File: config.mk
export PLATFORM = asap7
export DESIGN_NAME = uart_queue_drain
export DESIGN_NICKNAME = d
export VERILOG_FILES = /design/src/rtl/uart_queue_drain.sv
export SDC_FILE = /design/constraint.sdc
export NUM_CORES = 1
export LEC_CHECK = 0
export BUFFER_PORTS_ARGS = -buffer_cell BUFx2_ASAP7_75t_R
export CAP_MARGIN = 20
export CORE_ASPECT_RATIO = 1.1
export CORE_MARGIN = 1
export CORE_UTILIZATION = 54
export CORNER = TC
export CTS_BUF_LIST = BUFx8_ASAP7_75t_R
export CTS_CLUSTER_DIAMETER = 10
export CTS_CLUSTER_SIZE = 24
export DETAILED_ROUTE_END_ITERATION = 12
export PLACE_DENSITY = 0.92
export SLEW_MARGIN = 20
export SYNTH_ARGS = -nofsm -noshare
export SYNTH_HDL_FRONTEND = slang
export SYNTH_SLANG_ARGS = --single-unit
export TNS_END_PERCENT = 100
File: constraint.sdc
# times in ps, capacitances in fF
create_clock -name CLK -period 245 [get_ports CLK]
set_input_delay 49 -clock CLK [delete_from_list [all_inputs] [get_ports CLK]]
set_output_delay 49 -clock CLK [all_outputs]
set_load 1 [all_outputs]
File: src/rtl/uart_queue_drain.sv
// uart_queue_drain: pops bytes from the send ring buffer and serialises each as an 8N1 UART frame.
module uart_queue_drain #(
  parameter int CLKS_PER_BIT = 2604,
  parameter int PTR_WIDTH = 9
) (
  input  logic                 CLK,
  input  logic                 INITIALIZE,
  input  logic [PTR_WIDTH-1:0] QUEUE_T,
  input  logic [7:0]           QUEUE_DATA,
  output logic [PTR_WIDTH-1:0] QUEUE_S,
  output logic                 UART_TX,
  output logic                 BUSY,
  output logic                 SENT
);
  localparam int CW = $clog2(CLKS_PER_BIT);
  localparam logic [CW-1:0] CMAX = CW'(CLKS_PER_BIT - 1);
  typedef enum logic [1:0] {IDLE, START, DATA, STOP} state_t;
  state_t state, state_n;
  logic [CW-1:0] cnt, cnt_n;
  logic [2:0] idx, idx_n;
  logic [7:0] shift, shift_n;
  logic [PTR_WIDTH-1:0] s_n;
  logic tx_n, busy_n, pop, tick;
  assign tick = cnt == '0;
  // The empty test uses the pre-edge write pointer, so a same-cycle write is seen one cycle later.
  assign pop = (QUEUE_S != QUEUE_T) && (state == IDLE || (state == STOP && tick));
  assign SENT = state == STOP && tick;
  always_comb begin
    state_n = state;
    idx_n = idx;
    shift_n = pop ? QUEUE_DATA : shift;
    s_n = QUEUE_S + PTR_WIDTH'(pop);
    tx_n = UART_TX;
    busy_n = BUSY;
    case (state)
      IDLE: if (pop) begin
        state_n = START;
        tx_n = 1'b0;
        busy_n = 1'b1;
      end
      START: if (tick) begin
        state_n = DATA;
        idx_n = 3'd0;
        tx_n = shift[0];
      end
      DATA: if (tick) begin
        state_n = idx == 3'd7 ? STOP : DATA;
        idx_n = idx + 3'd1;
        tx_n = idx == 3'd7 ? 1'b1 : shift[idx + 3'd1];
      end
      STOP: if (tick) begin
        state_n = pop ? START : IDLE;
        tx_n = !pop;
        busy_n = pop;
      end
    endcase
    // Parked at zero while idle so a pop always reloads a full bit period.
    cnt_n = state_n == IDLE ? '0 : (tick || state == IDLE) ? CMAX : cnt - 1'b1;
  end
  always_ff @(posedge CLK) begin
    if (INITIALIZE) begin
      state <= IDLE;
      cnt <= '0;
      idx <= '0;
      shift <= '0;
      QUEUE_S <= '0;
      UART_TX <= 1'b1;
      BUSY <= 1'b0;
    end else begin
      state <= state_n;
      cnt <= cnt_n;
      idx <= idx_n;
      shift <= shift_n;
      QUEUE_S <= s_n;
      UART_TX <= tx_n;
      BUSY <= busy_n;
    end
  end
endmodule

==> impl_metrics.yaml, run 1 <==
detailed_routing:
  antenna_left: 0
  vias: 2581
  wire_per_inst_um: 2.01
  drtPass1Iterations: 3
  post-route-drc-count: 0
  via_per_inst: 6.96
  totalWireLength_um: 745
  routed-wl-m3_um: 413
  wl_m4_um: 69
  wl_m2_um: 237
  drtIter0Drc: 32
global_route:
  grt_start_max_net_pins: 17
  grt_pass1_vias: 2528
  grt_pass1_wl_um: 1200
  global_route.overflow_total: 0
  track_usage_pct: 10.2
critical_path:
  reg2regPathDepth: 7
  reg2reg_from: "cnt[3]"
  critPathLaunch: "cnt[3]"
  critPathLaunchType: "flip-flop"
  cp_slowest_stage_delay_ps: 58
  slowest_stage: "DFFHQNx1"
  crit_type: "reg -> out"
  worstPathRequired_ps: 196
  path_cells: "AND5x2, BUFx6f, AND2x4, AND4x1, BUFx3"
  cp-end-kind: "output port"
  worst_r2r_endpoint: "shift[4]"
  cp_max_fo: 2
  reg2reg_slack_ps: -42
  cp.arrival_ps: 242
yosys:
  seq_area_frac_synth_pct: 33.7
  avgSynthCellArea_um2: 0.132
  syn_nets: 255
  ys_ff_latch: 36
  synth_comb_area_leader: "simple AND/OR/NAND/NOR gates"
  synth-simple-area-share_pct: 27.4
  ys_types: 37
  synth_area_um2: 31.1
  synth_compound_area_share_pct: 23.1
  syn-instance-count: 236
  ys_warn_count: 1
  synth_xor_area_share_pct: 8.29
  synth_adder_area_share_pct: 0
clocking:
  clk_pin_slew_ps: 16
  cts_tree: "built"
  cts_sinks: 36
  clock_latency_ps: 48
  cts_max_level: 2
  clock_path_buffers: 2
  root_buffer: "BUFx8"
  cts_made_buffers: 5
timing:
  final-hold-violation-count: 0
  fin_skew_ps: 2.98
  holdWs_ps: 32.2
  fin_crit_ps: 291
  setup_violations: 29
  fin_tns_setup_ps: -919
  report.final.slew_viol_count: 0
  rsz0062_at_grt: "true"
  worst_slew_pin_slew_ps: 85.0
  finalCritPeriodShare_pct: 119
  setup_ws_ps: -46.0
  clock.fmax_mhz: 3440
  maxSlewHeadroom_pct: 73.4
finish:
  nets: 331
  final_common_cell: "BUFx3"
  layout_common_cells: "BUFx3 (41), DFFHQNx1 (36), INVx1 (32)"
  n_antenna_cell: 0
  syn_to_final_growth_pct: 31.9
  final_layout_size_suffix_gt1_share_pct: 52.7
  final_util_pct: 73.0
  finalNonFillerCells: 371
die:
  die_height_um: 9.96
  coreArea_um2: 56.2
  die_x_um: 9.24
  dieArea_um2: 92.1
  num_io_pins: 31
  rows: 29
  start_util_pct: 55.4
hold_path:
  min_to: "idx[0]"
  hold_path.startpoint: "INITIALIZE"
  hold_class: "in -> reg"
  whs_path_depth: 2
place:
  place_ws_ps: -21.3
  port_buffers: 30
  gp_congestion: 0.541
  numPlacedInstances: 351
  hpwl_um: 483
power_and_ir_drop:
  p_leak_nw: 39.2
  ir_drop_v: 0.00399
  p_per_area_mw_per_mm2: 12300
status:
  status: "complete, but fails checks"
  violations: "negative setup slack"
flow_run:
  cap_violations: 0
## worst max-delay path, delay by kind of cell (launching register included)
family | cells | cell delay (ps)
flip-flops | 1 | 58
AND/OR/NAND/NOR | 3 | 96
buffers and inverters | 2 | 39
## state kept, by name, summed over array words and instances (netlist names)
register  count
UART_TX       1
QUEUE_S       9
cnt          12
BUSY          1
state         2
shift         8
idx           3
## layout make-up
cell class                      count  area [um^2]
Clock inverter                      1       0.0729
Tap cell                           58         1.69
Clock buffer                        7         1.22
Sequential cell                    36         10.5
Timing Repair Buffer               77         6.72
Inverter                           32         1.40
Multi-Input combinational cell    160         19.5
Fill cell                         242         15.2
## routing by layer
layer	part of all wire [%]	GRT usage [%]
M7	0	0
M6	0	0
M5	3.5	2.97
M4	9.3	2.72
M3	55	23.2
M2	32	20.1
## Yosys cell counts
cell       n  share of area (%)
OAI21x1    1               0.37
OA211x2   12                4.5
XOR2x1     1               0.56
AO221x1    1               0.47
AND4x1     9                2.9
OA31x2     2                1.4
OR5x1      2               0.75
OR2x2      4                1.1
OR4x2      2               0.75
NAND2x1    4                1.1
NOR2x2     1               0.47
AND4x2     1               0.37
DFFHQNx1  36                 34
BUFx2      6                1.4
NAND3x1    2                1.0
XOR2x2    12                6.2
AND2x2    14                3.9
INVx1     32                4.5
BUFx3      1               0.28
OR4x1      2               0.66
AO31x2     4                3.0
AOI22x1    1               0.47
NOR2x1     6                1.7
AND3x4     1               0.66
AO211x2    1               0.75
BUFx6f     2               0.94
AO21x1    10                2.8
AOI21x1   12                4.5
OA22x2     1               0.47
OA21x2    10                3.3
OR3x1     16                4.5
AND2x4     1               0.47
AND3x1    18                5.1
BUFx4f     1               0.37
AND5x2     2                1.9
AOI211x1   2                1.1
XNOR2x2    3                1.5
## where the power goes
| group | internal [W] | leakage (nW) | switching [W] |
|---|---|---|---|
| sequential | 0.000190 | 8.07 | 0.00000898 |
| combinational | 0.0000794 | 29.4 | 0.0000630 |
| clock | 0.0000983 | 1.75 | 0.0000647 |
## cells by family (layout without fill, tap and decap cells)
kind of cell | count (synthesis) | count (layout)
buffers and inverters | 42 | 117
flip-flops | 36 | 36
XOR/XNOR | 16 | 16
AND/OR/NAND/NOR | 85 | 87
AO/OA/AOI/OAI | 57 | 57
## repair_timing
item | 4_1_cts | 5_1_grt
gates resized for setup | 13 | 5
gates cloned | 3 | 0
setup buffers | 7 | 2
endpoints found under the setup margin | 27 | 29
hold buffers | 0 | 0
pin swaps | 16 | 13
## worst max path at each step
stage | to | slack, ps | cells past startpoint
floorplan | shift[0] | -33 | 6
global placement | shift[7] | -14 | 5
detailed placement | QUEUE_S[7] | -21 | 5
CTS | SENT | -42 | 5
global route | SENT | -50 | 5
finish | SENT | -46 | 5
## metrics by stage
| step | total power (W) | instance area, um^2 |
|---|---|---|
| 2_1_floorplan | 0.000292 | 31.2 |
| 3_3_place_gp | 0.000324 | 37.6 |
| 3_5_place_dp | 0.000326 | 37.6 |
| 4_1_cts | 0.000496 | 40.5 |
| 5_1_grt | 0.000515 | 41.1 |
| 6_report | 0.000505 | 41.1 |
Note: power is estimated with default switching activity, not from simulation.
==> run 2, diff against run 1 <==
ABC_AREA = 1   (was not set)
SETUP_SLACK_MARGIN = 2.0   (was not set)
==> run 2 against run 1 <==
Compared with the run above: the flow still finishes with violations (negative setup slack); critical endpoint is now cnt[8]; first-iteration DRC count fell by 13%; sequential power up 31%; core utilization is 1.3 points higher; sequential share of layout area is 0.44 points lower; combinational power rose to 2.8 times the previous value; largest power group is now combinational cells; worst setup slack improved by 0.98 ps; total power up 58%.
==> impl_metrics.yaml, run 2 <==
yosys:
  synth_area_leader_cell: "DFFHQNx1"
  synth_top_cell_area_share_pct: 33.8
  ys_top_cells_by_area: "DFFHQNx1 (34%), OA21x2 (5.9%), INVx1 (5.5%)"
  synth_area_um2: 31.1
  synthTopCellsByCount: "INVx1 (39), DFFHQNx1 (36), NOR2x1 (18), OA21x2 (18), NAND2x1 (17)"
  syn_nets: 256
  syn-instance-count: 237
  seq_area_frac_synth_pct: 33.8
  synthFlopType: "DFFHQNx1"
  ys_ff_latch: 36
  ys_types: 31
  avgSynthCellArea_um2: 0.131
  synthArstFlopShare_pct: 0
  synth.most_common_cell: "INVx1"
  ys_warn_count: 1
critical_path:
  crit_type: "reg -> reg"
  reg2regPathDepth: 11
  cp.arrival_ps: 331
  worst_r2r_endpoint: "cnt[8]"
  reg2reg_from: "cnt[10]"
  worstPathRequired_ps: 286
  cp_max_fo: 8
  critPathLaunchType: "flip-flop"
  cp-end-kind: "flip-flop"
  reg2reg_slack_ps: -45
flow_run:
  cap_violations: 0
finish:
  final_common_cell: "BUFx3"
  regMostFlops: "cnt"
  syn_to_final_growth_pct: 34.6
  final_layout_size_suffix_gt1_share_pct: 53.2
  layout_common_cells: "BUFx3 (54), DFFHQNx1 (36), INVx1 (34)"
  biggestRegsByFlops: "cnt (12), QUEUE_S (9), shift (8)"
  nets: 351
  final_util_pct: 74.3
  largest_register_ffs: 12
  n_antenna_cell: 0
timing:
  maxSlewHeadroom_pct: 83.7
  setup_ws_ps: -45.0
  fin_skew_ps: 2.78
  clock.fmax_mhz: 3450
  report.final.slew_viol_count: 0
  fin_crit_ps: 290
  worst_slew_pin_slew_ps: 52.2
  setup_violations: 35
  final-hold-violation-count: 0
  rsz0062_at_grt: "true"
  finalCritPeriodShare_pct: 118
die:
  coreArea_um2: 56.2
  num_io_pins: 31
  die_height_um: 9.95
  dieArea_um2: 91.9
  rows: 29
  start_util_pct: 55.2
  die_x_um: 9.23
place:
  gp_congestion: 0.552
  port_buffers: 30
  hpwl_um: 454
power_and_ir_drop:
  p_leak_nw: 39.9
  power_w: 0.000799
  ir_drop_v: 0.00520
  p_per_area_mw_per_mm2: 19100
status:
  violations: "negative setup slack"
  status: "complete, but fails checks"
global_route:
  global_route.overflow_total: 0
  grt_pass1_vias: 2312
  grt_start_max_net_pins: 22
  grt_pass1_wl_um: 1020
  track_usage_pct: 8.72
clocking:
  root_buffer: "BUFx8"
  cts_max_level: 2
  clock_latency_ps: 48
  clk_pin_slew_ps: 17
  cts_tree: "built"
  cts_sinks: 36
  ctsHoldBuffers: 0
  cts_made_buffers: 5
  clock_path_buffers: 2
detailed_routing:
  drtIter0Drc: 28
  antenna_left: 0
  totalWireLength_um: 627
  drtPass1Iterations: 2
  post-route-drc-count: 0
  via_per_inst: 6.04
  wire_per_inst_um: 1.60
  vias: 2363
hold_path:
  hold_class: "in -> reg"
  min_to: "shift[7]"
  whs_path_depth: 2
  hold_path.startpoint: "QUEUE_DATA[7]"
run 2: cells by family after synthesis:
kind of cell	after synthesis	share of synthesized area [%]
AOI/OAI and AO/OA	63	22.7
xor gates and xnor gates	13	6.71
buffers and inverters	47	7.93
DFF	36	33.8
and+or+nand+nor	78	28.9
run 2: through the flow:
stage                     hold slack (ps)  TNS [ps]  area [um^2]  cells  setup slack (ps)
after global routing                 22.2     -1364         41.8    391             -54.1
after CTS                            23.4      -922         40.9    385             -38.7
final                                23.4     -1097         41.8    391             -45.0
after floorplan                      59.8      -958         31.1    237             -41.3
after detailed placement             69.0      -978         38.7    368             -41.5
after global placement               68.2      -890         38.7    368             -38.3
run 2: routing by layer:
layer	share of wire, %	vias up	track usage [%]	routed length [um]
M6	0	0	0	0
M2	32	1255	16.5	202
M1	-	958	-	-
M5	4.8	0	3.73	30
M4	6.7	31	2.34	42
M3	56	119	19.5	352
M7	0	-	0	0
run 2: how the worst max path moves through the flow:
| stage | start | endpoint | slack (ps) | cells past startpoint |
|---|---|---|---|---|
| after floorplan | cnt[0] | cnt[10] | -41 | 10 |
| after global placement | QUEUE_T[3] | QUEUE_S[7] | -38 | 10 |
| after detailed placement | QUEUE_T[3] | QUEUE_S[7] | -42 | 10 |
| after CTS | cnt[4] | SENT | -39 | 6 |
| after global routing | cnt[1] | cnt[8] | -54 | 11 |
| final | cnt[10] | cnt[8] | -45 | 11 |
run 2: repair_timing:
action / CTS / global route
endpoints found under the setup margin: 33 / 36
setup buffers: 8 / 6
gates resized for setup: 8 / 8
gates cloned: 1 / 0
pin swaps: 18 / 11
run 2: cell type report:
class	instances	area, um^2
timing repair buffer	92	8.00
clock buffer	5	0.875
inverter	43	2.06
multi-input combinational	154	18.4
sequential	36	10.5
clock inverter	3	0.219
tap	58	1.69
fill	235	14.4
run 2: report_power, final:
| part | total (W) | switching (W) | leakage (nW) | internal (W) |
|---|---|---|---|---|
| sequential | 0.000261 | 0.0000276 | 8.07 | 0.000234 |
| combinational | 0.000396 | 0.000194 | 30.4 | 0.000202 |
| clock | 0.000142 | 0.0000683 | 1.42 | 0.0000742 |
run 2: critical path, stage by stage, from the launching register on:
cell and delay, ps:
DFFHQNx1 64, NAND2x2 22, NOR2x1 20, NAND3x2 24
BUFx3 24, INVx4 9, NAND2x2 11, NOR2x1 14
OA21x2 29, AOI21x1 19, BUFx6f 28, AOI211x1 14
==> run 3, diff against run 2 <==
PLACE_DENSITY = not set   (was 0.92)
PLACE_DENSITY_LB_ADDON = 0.12   (was not set)
==> run 3 against run 2 <==
Compared with the run above: the flow still finishes with violations (negative setup slack); highest routed layer unchanged; total power shrank 3.4%; die area unchanged; hold slack better by 2.3 ps; via count is 6.5% lower; core utilization is 2.4 points lower.
==> impl_metrics.yaml, run 3 (same netlist as run 2, synthesis figures left out) <==
timing:
  maxSlewHeadroom_pct: 83.2
  fin_crit_ps: 280
  final-hold-violation-count: 0
  setup_violations: 33
  clock.fmax_mhz: 3570
  fin_skew_ps: 2.25
  rsz0062_at_grt: "true"
  report.final.slew_viol_count: 0
  setup_ws_ps: -34.9
  fin_tns_setup_ps: -761
  worst_slew_pin_slew_ps: 53.7
  finalCritPeriodShare_pct: 114
critical_path:
  cp-end-kind: "flip-flop"
  worstPathRequired_ps: 288
  cp.arrival_ps: 323
  reg2regPathDepth: 9
  critPathLaunchType: "flip-flop"
  cp_max_fo: 6
  crit_type: "reg -> reg"
finish:
  num-fill-cells: 321
  syn_to_final_growth_pct: 30.1
  final_layout_size_suffix_gt1_share_pct: 48.9
  largest_register_ffs: 12
  biggestRegsByFlops: "cnt (12), QUEUE_S (9), shift (8)"
  n_antenna_cell: 0
  regMostFlops: "cnt"
  nets: 339
  final_common_cell: "BUFx3"
  layout_common_cells: "BUFx3 (44), INVx1 (38), DFFHQNx1 (36)"
clocking:
  root_buffer: "BUFx8"
  cts_sinks: 36
  clock_path_buffers: 2
  cts_tree: "built"
  clock_latency_ps: 47
  ctsHoldBuffers: 0
  clk_pin_slew_ps: 15
  cts_max_level: 2
  cts_made_buffers: 5
place:
  port_buffers: 30
  gp_congestion: 0.553
  hpwl_um: 416
detailed_routing:
  antenna_left: 0
  wire_per_inst_um: 1.36
  totalWireLength_um: 515
  routed-wl-m3_um: 261
  via_per_inst: 5.83
  wl_m2_um: 214
  wl_m4_um: 28
  drtPass1Iterations: 4
  vias: 2210
  post-route-drc-count: 0
  drtIter0Drc: 14
die:
  num_io_pins: 31
  coreArea_um2: 56.2
  die_height_um: 9.95
  dieArea_um2: 91.9
  die_x_um: 9.23
  rows: 29
  start_util_pct: 55.2
global_route:
  global_route.overflow_total: 0
  grtUsagem4_pct: 2.16
  use_m3_pct: 15.8
  grt_start_max_net_pins: 22
  track_usage_pct: 7.38
  grtUsagem2_pct: 15.7
  globalRoute.busiestLayer: "M3"
  grt_pass1_vias: 2159
  grt_pass1_wl_um: 883
power_and_ir_drop:
  p_per_area_mw_per_mm2: 19100
  ir_drop_v: 0.00507
  power_w: 0.000772
  p_leak_nw: 37.4
status:
  status: "complete, but fails checks"
  violations: "negative setup slack"
flow_run:
  cap_violations: 0
hold_path:
  whs_path_depth: 2
  hold_class: "in -> reg"
run 3: through the flow:
stage	setup WS (ps)	hold slack (ps)	utilization, %	cells	instance area (um^2)
4_1_cts	-35.9	25.5	71.9	379	40.4
6_report	-34.9	25.7	71.9	379	40.4
5_1_grt	-48.2	24.0	71.9	379	40.4
3_5_place_dp	-44.4	70.5	68.5	365	38.5
3_3_place_gp	-41.4	70.3	68.5	365	38.5
2_1_floorplan	-41.3	59.8	-	237	31.1
run 3: final timing paths:
kind | startpoint | end | slack, ps
worst max-delay path | cnt[0] | QUEUE_S[8] | -35
worst min-delay path | QUEUE_DATA[0] | shift[0] | 26
worst max register to register | cnt[0] | QUEUE_S[8] | -35
worst min register to register | UART_TX | UART_TX | 70
run 3: layer usage:
layer / up-vias / share of wire (%)
M6: 0 / 0
M3: 83 / 51
M4: 16 / 5.4
M7: - / 0
M2: 1178 / 42
M5: 0 / 2.1
M1: 933 / -
run 3: power by group:
| part | switching (W) | internal (W) |
|---|---|---|
| logic | 0.000184 | 0.000187 |
| clock network | 0.0000575 | 0.0000844 |
| registers | 0.0000253 | 0.000234 |
run 3: repair_timing:
action                                  4_1_cts  5_1_grt
pin swaps                                    14        1
gates resized for setup                       8        0
endpoints found under the setup margin       34       36
setup buffers                                 5        2
gates cloned                                  1        0
run 3: area by class of cell:
class / instances / area (um^2) / area share, %
clock inverters: 2 / 0.0875 / 0.216
multi-input cells: 154 / 18.1 / 44.8
clock buffers: 6 / 1.05 / 2.60
repair buffers: 80 / 6.98 / 17.3
well taps: 58 / 1.69 / 4.18
flip-flops and latches: 36 / 10.5 / 26.0
inverters: 43 / 2.01 / 4.98
run 3: worst max-delay path: stages (launching register included):
cell and delay, ps:
DFFHQNx1 60, NAND2x2 23, NOR2x2 23, NAND3x2 28, OAI21x1 24, NAND3x2 26, NOR3x2 26, NAND3x1 26
AND2x2 26, NOR2x1 10
